<file path="config.mk">
export PLATFORM = ihp-sg13g2
export DESIGN_NAME = freq_gate_counter
export DESIGN_NICKNAME = d
export VERILOG_FILES = /design/src/rtl/freq_meter_pkg.sv /design/src/rtl/bcd_digit_cnt.sv /design/src/rtl/freq_gate_counter.sv
export SDC_FILE = /design/constraint.sdc
export NUM_CORES = 1
export LEC_CHECK = 0
export BUFFER_PORTS_ARGS = -buffer_cell sg13g2_buf_2
export CAP_MARGIN = 20
export CORE_MARGIN = 24
export CORE_UTILIZATION = 34
export CTS_BUF_LIST = sg13g2_buf_4 sg13g2_buf_8
export DETAILED_ROUTE_END_ITERATION = 8
export GPL_TIMING_DRIVEN = 0
export SLEW_MARGIN = 0
export SYNTH_ARGS = -nofsm -noshare
export SYNTH_HDL_FRONTEND = slang
export SYNTH_HIERARCHICAL = 1
export SYNTH_SLANG_ARGS = --single-unit
</file>
<file path="constraint.sdc">
create_clock -name clk -period 2.8 [get_ports clk]
set_input_delay 0.14 -clock clk [delete_from_list [all_inputs] [get_ports clk]]
set_output_delay 0.14 -clock clk [all_outputs]
set_load 0.05 [all_outputs]
</file>
<file path="src/rtl/freq_meter_pkg.sv">
// Shared frequency-meter constants: range select codes,
// gate lengths in timebase ticks and gate FSM state codes.
package freq_meter_pkg;

  localparam logic [1:0] SEL_100K = 2'b00;
  localparam logic [1:0] SEL_10K  = 2'b01;
  localparam logic [1:0] SEL_1K   = 2'b11;

  localparam logic [6:0] GT_100K = 7'd1;
  localparam logic [6:0] GT_10K  = 7'd10;
  localparam logic [6:0] GT_1K   = 7'd100;

  localparam logic [1:0] IDLE = 2'd0;
  localparam logic [1:0] GATE = 2'd1;
  localparam logic [1:0] DONE = 2'd2;

  // 2'b10 is unused and falls back to the 10-tick gate
  function automatic logic [6:0] gate_ticks(
    input logic [1:0] sel
  );
    logic [6:0] n;
    unique case (sel)
      SEL_100K: n = GT_100K;
      SEL_1K:   n = GT_1K;
      default:  n = GT_10K;
    endcase
    return n;
  endfunction

endpackage

</file>
<file path="src/rtl/bcd_digit_cnt.sv">
// One BCD digit of a ripple counter.
// Ports: clk, clear (sync reset), clr, inc, q, q_nxt, carry.
module bcd_digit_cnt (
  input  logic       clk,
  input  logic       clear,
  input  logic       clr,
  input  logic       inc,
  output logic [3:0] q,
  output logic [3:0] q_nxt,
  output logic       carry
);

  assign carry = inc & (q == 4'd9);

  always_comb begin
    q_nxt = q;
    if (clr)
      q_nxt = 4'd0;
    else if (inc)
      q_nxt = (q == 4'd9) ? 4'd0 : q + 4'd1;
  end

  always_ff @(posedge clk) begin
    if (clear)
      q <= 4'd0;
    else
      q <= q_nxt;
  end

endmodule

</file>
<file path="src/rtl/freq_gate_counter.sv">
// Gated BCD pulse counter: counts sig_in rising edges over a
// 1/10/100-tick gate (std_f_sel), latches dout, flags cntover/cntlow.
// Ports: clk, clear (sync reset), reset (restart), std_f_sel,
// sig_in, cntover, cntlow, dout, dvalid.
// FREQ_SIG_SYNC_EN adds a 2-flop synchronizer on sig_in.
module freq_gate_counter
  import freq_meter_pkg::*;
#(
  parameter int TB_DIV = 100000,
  parameter int DIGITS = 4
) (
  input  logic                clk,
  input  logic                clear,
  input  logic                reset,
  input  logic [1:0]          std_f_sel,
  input  logic                sig_in,
  output logic                cntover,
  output logic                cntlow,
  output logic [4*DIGITS-1:0] dout,
  output logic                dvalid
);

  localparam int PW = $clog2(TB_DIV);
  localparam int CW = 4 * DIGITS;
  localparam logic [PW-1:0] P_LAST = PW'(TB_DIV - 1);
  localparam logic [CW-1:0] ALL9 = {DIGITS{4'h9}};

  logic [1:0]        state;
  logic [PW-1:0]     presc;
  logic [6:0]        ticks;
  logic [6:0]        gate_n;
  logic              sig_s;
  logic              cur;
  logic              prev;
  logic              rise;
  logic              inc;
  logic              ovf;
  logic              tick;
  logic              gate_end;
  logic              clr;
  logic [DIGITS:0]   chain;
  logic [DIGITS-1:0] is9;
  logic [CW-1:0]     cnt_q;
  logic [CW-1:0]     cnt_nxt;
  logic              unused_carry;

`ifdef FREQ_SIG_SYNC_EN
  logic [1:0] sync;

  always_ff @(posedge clk) begin
    if (clear)
      sync <= 2'b00;
    else
      sync <= {sync[0], sig_in};
  end

  assign sig_s = sync[1];
`else
  assign sig_s = sig_in;
`endif

  assign rise = cur & ~prev;
  assign inc  = (state == GATE) & ~reset & rise;
  assign ovf  = inc & (&is9);

  // Saturate at all 9s: the final edge is not fed into the chain
  assign chain[0] = inc & ~ovf;
  assign clr      = reset | (state == IDLE);

  assign tick     = (presc == P_LAST);
  assign gate_end = tick && (ticks == gate_n - 7'd1);

  // Top carry can never fire because the chain is saturated
  assign unused_carry = chain[DIGITS];

  for (genvar i = 0; i < DIGITS; i++) begin : g_dig
    bcd_digit_cnt u_dig (
      .clk   (clk),
      .clear (clear),
      .clr   (clr),
      .inc   (chain[i]),
      .q     (cnt_q[4*i +: 4]),
      .q_nxt (cnt_nxt[4*i +: 4]),
      .carry (chain[i+1])
    );
    assign is9[i] = (cnt_q[4*i +: 4] == 4'd9);
  end

  always_ff @(posedge clk) begin
    if (clear) begin
      state   <= IDLE;
      presc   <= '0;
      ticks   <= '0;
      gate_n  <= '0;
      cntover <= 1'b0;
      cntlow  <= 1'b0;
      dvalid  <= 1'b0;
      dout    <= '0;
      cur     <= 1'b0;
      prev    <= 1'b0;
    end else begin
      cur  <= sig_s;
      prev <= cur;
      if (reset) begin
        state   <= IDLE;
        presc   <= '0;
        ticks   <= '0;
        cntover <= 1'b0;
        cntlow  <= 1'b0;
        dvalid  <= 1'b0;
      end else begin
        unique case (state)
          IDLE: begin
            state  <= GATE;
            gate_n <= gate_ticks(std_f_sel);
            presc  <= '0;
            ticks  <= '0;
          end
          GATE: begin
            if (ovf) begin
              state   <= DONE;
              cntover <= 1'b1;
              cntlow  <= 1'b0;
              dout    <= ALL9;
              dvalid  <= 1'b1;
            end else if (gate_end) begin
              state   <= DONE;
              cntover <= 1'b0;
              cntlow  <= (cnt_nxt[CW-1 -: 4] == 4'd0);
              dout    <= cnt_nxt;
              dvalid  <= 1'b1;
            end else begin
              presc <= tick ? '0 : presc + 1'b1;
              if (tick)
                ticks <= ticks + 7'd1;
            end
          end
          DONE: begin
          end
          default: state <= IDLE;
        endcase
      end
    end
  end

endmodule
</file>
**Word level (Yosys, flattened, before mapping)**

Index checks and enable logic that the tools add are counted.

- Add/sub/neg operators: 7
- Eq/ne operators: 13
- Muxes and demuxes: 32
- Bitwise operators: 13
- Reductions and logical operators: 14

Operators by type and width:

| kind | count |
|---|---|
| $mux 17 | 3 |
| $mux 4 | 12 |
| $pmux 17 s2 | 1 |
| $mux 16 | 2 |
| $pmux 7 s2 | 2 |
| $mux 7 | 3 |
| $add 17x1->17 const B | 1 |
| $eq 17x17->1 const B | 1 |
| $add 4x1->4 const B | 4 |
| $eq 4x4->1 const B | 4 |
| $and 1x1->1 | 8 |
| $reduce_and 4->1 | 2 |
| $add 7x1->7 const B | 1 |
| $eq 7x7->1 | 1 |
| $sub 7x1->7 const B | 1 |
| $mux 1 | 6 |
| $ne 2x2->1 const B | 3 |
| $pmux 2 s3 | 1 |
| $reduce_and 2->1 | 3 |
| $reduce_and 3->1 | 2 |
| $eq 2x2->1 const B | 2 |
| $logic_not 2->1 | 2 |
| $logic_not 4->1 | 1 |
| $mux 2 | 2 |
| other kinds (7) | 11 |

- Register bits after elaboration: 70
- Input port bits: 6
- Logic and storage cells: 93

**Depth between registers and ports, before layout**

Gate-level depths: netlist (run 1).

- Depth in word-level cells: 14
- Depth in mapped cells: 18
- Depth with buffers taken out: 17

**Modules after synthesis**

The synthesis (run 1) kept the hierarchy.

Modules (own cells, without submodules):

| module | times used | cells an instance | area an instance (µm²) | sequential area each (µm²) |
|---|---|---|---|---|
| freq_gate_counter | 1 | 315 | 5015.0 | 2449.4 |
| bcd_digit_cnt | 4 | 28 | 417.3 | 196.0 |

**Worst setup path before layout (run 1)**

Ideal clock, no wire load.

- Path kind: reg2reg
- Start point: register state[1]
- End point: register cntlow
- Setup time: 0.117 ns
- Data arrival time: 2.630 ns
- Setup slack: 0.053 ns
- Cell stages (with the launch flop): 19
- Cells stage by stage: dfrbpq_1 -> buf_1 -> nand2b_2 -> nor4_1 -> inv_1 -> a21oi_1 -> nand2_1 -> nor4_1 -> nand2_1 -> nor4_1 -> nand2_1 -> nor4_1 -> nand3_1 -> mux2_1 -> o21ai_1 -> nor2b_1 -> nor4_1 -> mux2_1 -> and2_1

- Cells in the longest elaborated chain, start to end: 14
- Elaborated cells between the ends (all ways): 18

Ends and longest elaborated chain:

| what | line | RTL |
|---|---|---|
| start, declared | freq_gate_counter.sv:28 | `logic [1:0] state;` |
| start signal, assigned | freq_gate_counter.sv:91 | `state <= IDLE;` |
| start signal, assigned | freq_gate_counter.sv:105 | `state <= IDLE;` |
| start signal, assigned | freq_gate_counter.sv:114 | `state <= GATE;` |
| $eq 2x1->1 * | freq_gate_counter.sv:63 | `assign inc = (state == GATE) & ~reset & rise;` |
| $and 1x1->1 * (2 in a row) | freq_gate_counter.sv:63 |  |
| $and 1x1->1 | freq_gate_counter.sv:64 | `assign ovf = inc & (&is9);` |
| $not 1->1 | freq_gate_counter.sv:67 | `assign chain[0] = inc & ~ovf;` |
| $and 1x1->1 * | freq_gate_counter.sv:67 |  |
| net chain[0] | freq_gate_counter.sv:41 | `logic [DIGITS:0] chain;` |
| $and 1x1->1 * | bcd_digit_cnt.sv:13 | `assign carry = inc & (q == 4'd9);` |
| net chain[1] | freq_gate_counter.sv:41 |  |
| [... 1 more ...] | - |  |
| net chain[2] | freq_gate_counter.sv:41 |  |
| $and 1x1->1 * | bcd_digit_cnt.sv:13 |  |
| net chain[3] | freq_gate_counter.sv:41 |  |
| $mux 4 * | bcd_digit_cnt.sv:19 | `else if (inc)` |
| $mux 4 * | bcd_digit_cnt.sv:17 | `if (clr)` |
| net cnt_nxt[15] | freq_gate_counter.sv:44 | `logic [CW-1:0] cnt_nxt;` |
| $logic_not 4->1 * | freq_gate_counter.sv:129 | `cntlow <= (cnt_nxt[CW-1 -: 4] == 4'd0);` |
| $mux 1 * | freq_gate_counter.sv:126 | `end else if (gate_end) begin` |
| $mux 1 * | freq_gate_counter.sv:120 | `if (ovf) begin` |
| end signal, assigned | freq_gate_counter.sv:129 |  |
| end, declared | freq_gate_counter.sv:18 | `output logic cntlow,` |

Mark *: on every way through the listed nets, which the timed path passes. The rest lies on a longest branch. The select of a mux whose other input is x is not followed.
A chain may end at the register's enable or synchronous reset.

**Worst setup path after layout (run 1)**

Ends and elaborated chain as after synthesis.

==> impl_results.md, run 1 <==
* Status: complete, but fails checks
* Failing checks: fanout limit
* Period utilization at 92.1%
* Layout Area Growth over Synthesis at 21.3%
* Hold EP: cur$_SDFF_PP0_
* CP max FO at 8
* Hold depth at 2
* Wirelength per Cell at 22.5 um
* Skew-Pair Late Insertion Delay at 230 ps
* Worst Path Required at 2910 ps
* CTS buffer count at 17
* Clk_skew at 7.03 ps
* Syn Std Cell Area at 0.00667 mm2
* Reg2reg start: state[1]$_SDFFE_PP0P_
* DIE WIDTH at 188 um
* Setup WS pre-CTS at -703 ps
* CTS sink count at 66
* RR Endpoint: cntlow$_SDFFE_PP0P_
* Critical Path Most Common Cell: nor4_2
* R2R Setup Slk at 220 ps
* Yosys Warn Count at 7
* Tot Pwr at 2.09 mW
* Antenna Cells at 0
* # H-tree levels at 4
* CTS tree: done
* Crit path largest cell delay at 210 ps
* Max-cap violations at 0
* Final WS setup at 220 ps
* First-pass GRT wire length at 20,600 um
* Dpl hpwl at 9630 um
* Vias in the first global route at 3,229
* Taps Inserted at 0
* DRT Pass-1 Iters at 4
* IO buf count at 23
* Post-Syn Instances at 426
* Final hold vios at 0
* Slowest cell on crit path: nor4_2
* Clock Pin Slew Worst Setup and Hold Paths at 30 ps
* VDD IR max at 2.76 mV
* Die Ht at 188 um
* Worst slew margin at 83.2%
* Max-fanout violation count at 1
* DR vias at 3,199
* GRT Total Usage at 5.09%
* HP Start: sig_in
* Number of fill cells at 1,183
* Area of the multi-input gates at 0.00315 mm2
* Kind of critical path: reg -> reg
* Ports at 25
* Initial antenna violation count at 0
* Lkg Pwr at 711 nW
* Vias/cell at 5.60
* Pwr dens at 258 mW/mm2
* Critical path endpoint category: flop
* Hold crit path type: in -> reg
* Post-route DRC at 0
* # setup viols final at 0
* Pin count of the biggest net entering global routing at 17
* Startpoint types: flop
* Worst path arrival time at 2690 ps
* Antenna-violating nets left at 0
* Clk Tree Root Cell: buf_8
* Layout cell share with drive strength beyond 1 at 11.7%
* Hold Buf Count CTS at 0
* Nets at 565
* Initial DRC count at 165
* Min cycle time layout at 2580 ps
* Fin. max-slew vios at 0
* Mean post-synth cell area at 15.7 um2
* DIE AREA at 0.0354 mm2
* Register area at 0.00323 mm2
* CTS max path bufs at 2
* GRT overflow at 0
* Worst-margin pin slew at 421 ps
* R2R depth at 19
* CP cell instances: buf_1 -> buf_2 -> nand2b_2 -> nor4_2 -> inv_1 -> a21oi_2 -> nand2_2 -> nor4_2 -> nand2_2 -> nor4_2 -> nand2_2 -> nor4_2 -> nand3_1 -> buf_1 -> xnor2_1 -> nor2_1 -> nor4_2 -> mux2_1 -> and2_1
* Core Region at 0.0190 mm2
* Row cnt at 36
* Final TNS setup at 0 ps
* WHS at 61.0 ps
* Starting Density at 35.1%
* Peak Freq at 0.388 GHz
* Unrepaired setup endpoints after global routing: no
* Final WL at 12,800 um
* Gpl congestion at 0.459
## what timing repair did
item	in CTS	in global routing
hold endpoints to repair	0	0
setup buffers	4	9
gates resized for setup	10	1
setup endpoints to repair	10	4
pin swaps	4	8
## area by class of cell
cell class	instances	share of cell area, %
plain buffers	13	1.77
clock buffers	17	4.95
clock inverters	14	0.941
inverters	34	2.29
multi-input cells	308	38.9
flip-flops and latches	66	39.9
tie cells	66	5.92
repair buffers	53	5.29
## worst max-delay path: cells and delay by family, from the launching register on
kind,cells,cell delay (ps)
and+or+nand+nor,12,1590
muxes,1,130
AOI/OAI and AO/OA,1,110
DFF,1,170
buffers and inverters,4,360
xor gates and xnor gates,1,100
## stage by stage
step / instance area, um2 / utilization, % / std cells
after floorplan: 7120 / - / 487
after global placement: 7320 / 38.5 / 510
after detailed placement: 7450 / 39.2 / 527
after CTS: 8030 / 42.2 / 562
after global routing: 8100 / 42.6 / 571
final: 8100 / 42.6 / 571
## layout by cell type, fill, tap and decap left out, types with 3 or more instances in the layout
cell type  instances
nand2_2            6
o21ai_1           26
a21oi_1           29
xnor2_1           14
and2_1            12
and3_1             7
nor3_1            16
dfrbpq_1          66
a221oi_1           8
nand3_1           23
xor2_1            12
nand4_1           13
nor4_2             6
tiehi             66
nand2b_1           7
buf_2             25
buf_8             19
mux2_1             7
nor2_1            49
inv_1             48
a21oi_2            3
or2_1              9
nor4_1             4
nand2_1           18
buf_1             37
nor2b_1           24
## routing by layer
metal / wire [um] / vias up / global-route usage, %
Metal4: 232 / 0 / 0
Metal3: 5160 / 63 / 7.42
Metal5: 0 / - / 0
Metal2: 7440 / 1409 / 13.6
Metal1: - / 1727 / -
## worst max path at each step
stage / depth (start not counted) / slack [ps] / endpoint / start
floorplan: 18 / 50 / cntlow$_SDFFE_PP0P_ / state[1]$_SDFFE_PP0P_
global placement: 18 / -510 / cntlow$_SDFFE_PP0P_ / state[1]$_SDFFE_PP0P_
detailed placement: 19 / -700 / cntlow$_SDFFE_PP0P_ / state[1]$_SDFFE_PP0P_
CTS: 19 / 20 / cntlow$_SDFFE_PP0P_ / state[1]$_SDFFE_PP0P_
global route: 19 / 10 / cntlow$_SDFFE_PP0P_ / state[1]$_SDFFE_PP0P_
finish: 19 / 220 / cntlow$_SDFFE_PP0P_ / state[1]$_SDFFE_PP0P_
## sequential cells by signal, indices dropped and copies added, names as in the netlist
signal         cells
g_dig.u_dig/q     16
state              2
ticks              7
prev               1
gate_n             3
cur                1
cntover            1
dvalid             1
cntlow             1
presc             17
dout              16
## power breakdown
group	total (mW)	internal (mW)	switching, mW
sequential	1.28	1.28	0.00356
clock	0.746	0.456	0.290
combinational	0.0560	0.0159	0.0400
(Power assumes the default switching activity.)
==> run 2: changes to the inputs <==
CTS_BUF_LIST = sg13g2_buf_16   (was sg13g2_buf_4 sg13g2_buf_8)
GPL_TIMING_DRIVEN = unset   (was 0)
==> run 2 against run 1 <==
Compared with the run above: the run still ends with fanout limit unresolved; wire length decreased by 2.9%; register-to-register slack barely moved; critical path depth down 2; non-clock buffer count shrank 16; combinational power is 6.2% lower; worst hold slack better by 38 ps; flip-flop and latch count did not move; power rose by 24%; core utilization up 1.0 points; critical endpoint unchanged; largest cell class unchanged; largest power group unchanged.
==> impl_results.md, run 2 (synthesis gave the netlist of run 1 again) <==
* Status: complete, but fails checks
* Failing checks: fanout limit
* HP Start: sig_in
* Post-route DRC at 0
* Unrepaired setup endpoints after global routing: no
* R2R Setup Slk at 220 ps
* Critical path endpoint category: flop
* Regs by FF count: presc: 17 flops, dout: 16 flops, g_dig.u_dig/q: 16 flops
* Clock Pin Slew Worst Setup and Hold Paths at 20 ps
* Min cycle time layout at 2580 ps
* Antenna Cells at 0
* Initial antenna violation count at 0
* CP max FO at 7
* # setup viols final at 0
* Final core occ at 43.6%
* Crit path launch: state[0]$_SDFFE_PP0P_
* WL Metal2 at 7360 um
* Dpl cells at 520
* Vias in the first global route at 3,142
* Number of flip-flops in the largest register at 17
* Slowest cell on crit path: dfrbpq_1
* Nets at 549
* # H-tree levels at 4
* Wirelength per Cell at 22.4 um
* Max-cap violations at 0
* Max-fanout violation count at 1
* Post-route cell area at 0.00829 mm2
* CTS max path bufs at 2
* Most frequent cells in the layout: 66 x dfrbpq_1, 66 x tiehi, 49 x nor2_1, 48 x inv_1, 29 x a21oi_1
* CTS tree: done
* DIE WIDTH at 188 um
* Reg2reg start: state[0]$_SDFFE_PP0P_
* Worst slew margin at 80.8%
* CP cell instances: nand2b_2 -> nor4_2 -> inv_1 -> a21oi_2 -> nand2_2 -> nor4_2 -> nand2_2 -> nor4_2 -> nand2_2 -> nor4_2 -> nand3_1 -> mux2_1 -> o21ai_1 -> nor2b_1 -> nor4_1 -> mux2_1 -> and2_1
* GRT overflow at 0
* DIE AREA at 0.0354 mm2
* VDD IR max at 7.02 mV
* Worst-margin pin slew at 482 ps
* Startpoint types: flop
* Starting Density at 35.1%
* Clk_skew at 5.34 ps
* Biggest register: presc
* RR Endpoint: cntlow$_SDFFE_PP0P_
* Number of fill cells at 1,155
* Fin. max-slew vios at 0
* Row cnt at 36
* Final WS setup at 223 ps
* Final cell count without fillers at 555
* Worst Path Required at 2900 ps
* Core Region at 0.0190 mm2
* Period utilization at 92.0%
* Antenna-violating nets left at 0
* Critical Path Most Common Cell: nor4_2
* Clk Tree Root Cell: buf_16
* R2R depth at 17
* Cell family with most CP delay: simple AND/OR/NAND/NOR gates
* Gpl congestion at 0.460
* Pwr dens at 311 mW/mm2
* Lkg Pwr at 710 nW
* Pin count of the biggest net entering global routing at 17
* Die Ht at 188 um
* Initial DRC count at 261
* Hold depth at 2
* CTS sink count at 66
* CTS buffer count at 17
* Final WL at 12,500 um
* Crit path largest cell delay at 240 ps
* Cell Area, Placed at 0.00735 mm2
* Vias/cell at 5.77
* Final TNS setup at 0 ps
* DR vias at 3,201
* Buf/Inv on CP at 1
* GRT Total Usage at 4.82%
* Ports at 25
* Peak Freq at 0.388 GHz
* Layout cell share with drive strength beyond 1 at 11.0%
* Metal4 wire len at 339 um
* Taps Inserted at 0
* Setup WS pre-CTS at 9.55 ps
* Dpl hpwl at 9330 um
* Worst path arrival time at 2670 ps
* DRT Pass-1 Iters at 4
* Hold Buf Count CTS at 0
* First-pass GRT wire length at 19,900 um
* Hold crit path type: in -> reg
* Hold EP: cur$_SDFF_PP0_
* Final hold vios at 0
* Layout Area Growth over Synthesis at 24.2%
* WL Metal3 at 4720 um
* Kind of critical path: reg -> reg
* Skew-Pair Late Insertion Delay at 210 ps
* IO buf count at 24
## run 2: cell types whose count changed in the layout (fill, tap and decap cells not counted), sizes merged
cell  change
buf      -16
## run 2: how the worst max path moves through the flow
stage | endpoint | slack, ps | cells past startpoint
2_1_floorplan | cntlow$_SDFFE_PP0P_ | 50 | 18
3_3_place_gp | cntlow$_SDFFE_PP0P_ | 120 | 17
3_5_place_dp | cntlow$_SDFFE_PP0P_ | 10 | 17
4_1_cts | cntlow$_SDFFE_PP0P_ | 80 | 17
5_1_grt | cntlow$_SDFFE_PP0P_ | 10 | 17
6_report | cntlow$_SDFFE_PP0P_ | 220 | 17
## run 2: power breakdown
part	internal, mW	switching (mW)
clock network	0.889	0.352
logic	0.0146	0.0378
registers	1.28	0.00327
## run 2: repair_timing
action | 4_1_cts | 5_1_grt
pin swaps | 0 | 3
resized for setup | 2 | 7
setup endpoints to repair | 2 | 4
setup buffers | 0 | 4
## run 2: layout make-up
type | count | area (um2) | share of cell area, %
tie cells | 66 | 479 | 5.78
clock buffers | 17 | 771 | 9.30
multi-input cells | 308 | 3140 | 37.9
repair buffers | 50 | 406 | 4.90
flip-flops and latches | 66 | 3230 | 39.0
clock inverters | 14 | 76.2 | 0.919
inverters | 34 | 185 | 2.23
## run 2: metrics by stage
| stage | total power [mW] | hold slack, ps |
|---|---|---|
| final | 2.58 | 98.8 |
| after floorplan | 1.33 | 196 |
| after detailed placement | 1.35 | 269 |
| after global routing | 2.65 | 86.2 |
| after CTS | 2.59 | 82.1 |
| after global placement | 1.34 | 262 |
## run 2: per-layer routing
metal | global-route usage (%) | part of all wire, % | vias up
Metal1 | - | - | 1682
Metal2 | 13.4 | 59 | 1450
Metal3 | 6.69 | 38 | 67
Metal4 | 0 | 2.7 | 2
Metal5 | 0 | 0.26 | -
==> run 3: changes to the inputs <==
ABC_AREA = 1   (was unset)
==> run 3 against run 2 <==
Compared with the run above: the flow still finishes with violations (fanout limit); first-iteration DRC count decreased by 55%; count of clock-buffer cells in the layout unchanged; power increased by 0.19%; clock skew increased by 2.8 ps; combinational power increased by 8.4%; register-to-register slack improved by 200 ps; setup slack improved by 200 ps; flip-flop and latch count unchanged; worst hold slack got worse by 13 ps; fmax increased by 8.5%; critical path type unchanged; largest cell class unchanged; largest power group unchanged.
==> impl_results.md, run 3 <==
* Gpl congestion at 0.475
* Combinational Power Share at 2.2%
* Peak Freq at 0.421 GHz
* Layout Area Growth over Synthesis at 23.0%
* RR Endpoint: cntlow$_SDFFE_PP0P_
* Reg2reg start: state[0]$_SDFFE_PP0P_
* Net Sw Power at 0.396 mW
* Cell Area, Placed at 0.00730 mm2
* Biggest register: presc
* Kind of critical path: reg -> reg
* Vias in the first global route at 3,213
* Clk Tree Root Cell: buf_16
* Final core occ at 43.0%
* Number of fill cells at 1,205
* DIE AREA at 0.0352 mm2
* CTS max path bufs at 2
* DR vias at 3,076
* DIE WIDTH at 188 um
* Mean post-synth cell area at 14.3 um2
* Skew-Pair Late Insertion Delay at 220 ps
* Final TNS setup at 0 ps
* Most frequent cells in the layout: 75 x inv_1, 67 x nor2_1, 66 x dfrbpq_1, 66 x tiehi, 49 x nand2_1
* Worst-margin pin slew at 257 ps
* Wirelength per Cell at 19.3 um
* WHS at 86.1 ps
* GRT Total Usage at 4.58%
* Period utilization at 84.8%
* # setup viols final at 0
* Critical path endpoint category: flop
* Setup bufs post-CTS at 0
* Core Region at 0.0189 mm2
* Clk_skew at 8.18 ps
* Initial antenna violation count at 0
* Hold depth at 2
* Row cnt at 36
* Final hold vios at 0
* Nets at 578
* Worst slew margin at 89.8%
* First-pass GRT wire length at 18,800 um
* Register area at 0.00323 mm2
* Lkg Pwr at 707 nW
* Yosys Warn Count at 7
* Pwr dens at 317 mW/mm2
* Initial DRC count at 117
* R2R Setup Slk at 430 ps
* Max-fanout violation count at 1
* Hold crit path type: in -> reg
* Clock Pin Slew Worst Setup and Hold Paths at 20 ps
* Hold EP: cur$_SDFF_PP0_
* Commonest non-fill, non-tap cell in the layout: inv_1
* # H-tree levels at 4
* Failing checks: fanout limit
* Startpoint types: flop
* Final cell count without fillers at 584
* Status: complete, but fails checks
* Fin. max-slew vios at 0
* CTS tree: done
* R2R depth at 18
* Dpl cells at 553
* DRT Pass-1 Iters at 4
* Ports at 25
* Dpl hpwl at 8860 um
* Reg power frac at 49.8%
* Max-cap violations at 0
* Antenna-violating nets left at 0
* Final WL at 11,300 um
* VDD IR max at 3.41 mV
* Regs by FF count: presc: 17 flops, dout: 16 flops, g_dig.u_dig/q: 16 flops
* Post-route DRC at 0
* GRT overflow at 0
* Die Ht at 188 um
* Min cycle time layout at 2370 ps
* CP max FO at 8
* Worst Path Required at 2890 ps
* Int Pwr at 2.19 mW
* Hold Buf Count CTS at 0
* Taps Inserted at 0
* CTS buffer count at 17
* Layout cell share with drive strength beyond 1 at 13.9%
* Antenna Cells at 0
* Unrepaired setup endpoints after global routing: no
* HP Start: sig_in
* Post-route cell area at 0.00815 mm2
* Worst path arrival time at 2460 ps
* CTS sink count at 66
* Power share of the clock group at 48.0%
* Number of flip-flops in the largest register at 17
* IO buf count at 24
* Switching fraction of total power at 15.3%
* Post-Syn Instances at 463
* Pin count of the biggest net entering global routing at 17
* Post-CTS Resized at 0
* Syn Std Cell Area at 0.00662 mm2
* Area of the multi-input gates at 0.00287 mm2
* Vias/cell at 5.27
* Starting Density at 35.0%
-- run 3: how the worst max path moves through the flow --
| stage | from | end | slack [ps] |
|---|---|---|---|
| floorplan | state[0]$_SDFFE_PP0P_ | cntlow$_SDFFE_PP0P_ | 770 |
| global placement | state[0]$_SDFFE_PP0P_ | cntlow$_SDFFE_PP0P_ | 560 |
| detailed placement | state[0]$_SDFFE_PP0P_ | cntlow$_SDFFE_PP0P_ | 470 |
| CTS | state[0]$_SDFFE_PP0P_ | cntlow$_SDFFE_PP0P_ | 430 |
| global route | state[0]$_SDFFE_PP0P_ | cntlow$_SDFFE_PP0P_ | 160 |
| finish | state[0]$_SDFFE_PP0P_ | cntlow$_SDFFE_PP0P_ | 430 |
-- run 3: power by group through the flow --
stage | Sequential [mW] | Clock [mW] | Combinational (mW)
after floorplan | 1.30 | 0 | 0.0399
after global placement | 1.30 | 0 | 0.0541
after detailed placement | 1.30 | 0 | 0.0551
after CTS | 1.29 | 1.26 | 0.0553
after global routing | 1.29 | 1.31 | 0.0655
final | 1.29 | 1.24 | 0.0569
-- run 3: layer usage --
layer	up-vias	track usage [%]	routed length [um]
Metal5	-	0	0
Metal4	0	0.0124	157
Metal3	36	7.26	4930
Metal2	1340	11.5	6190
Metal1	1700	-	-
-- run 3: per-stage QoR --
step / total power [mW] / setup WS (ps)
floorplan: 1.34 / 769
global placement: 1.35 / 563
detailed placement: 1.35 / 469
CTS: 2.60 / 434
global route: 2.66 / 158
finish: 2.59 / 425
-- run 3: worst max-delay path: stages (launching register included) --
cell	delay, ps
dfrbpq_1	180
inv_1	60
nor2_2	160
nand3_1	160
nor2_1	160
nand2_2	120
nor2_1	150
nand2_2	120
nor2_1	150
nand2_2	130
nor2_1	160
nand2_2	110
nor2b_2	90
nand3_1	90
nand2_1	80
nor2_1	50
nor4_1	150
nor2_1	60
nor3_1	70
-- run 3: cell type report --
cell class                      count  area share (%)
Timing Repair Buffer               37            3.83
Clock buffer                       17            9.47
Clock inverter                     14           0.935
Tie cell                           66            5.88
Multi-Input combinational cell    316            35.3
Sequential cell                    66            39.7
Inverter                           68            4.92
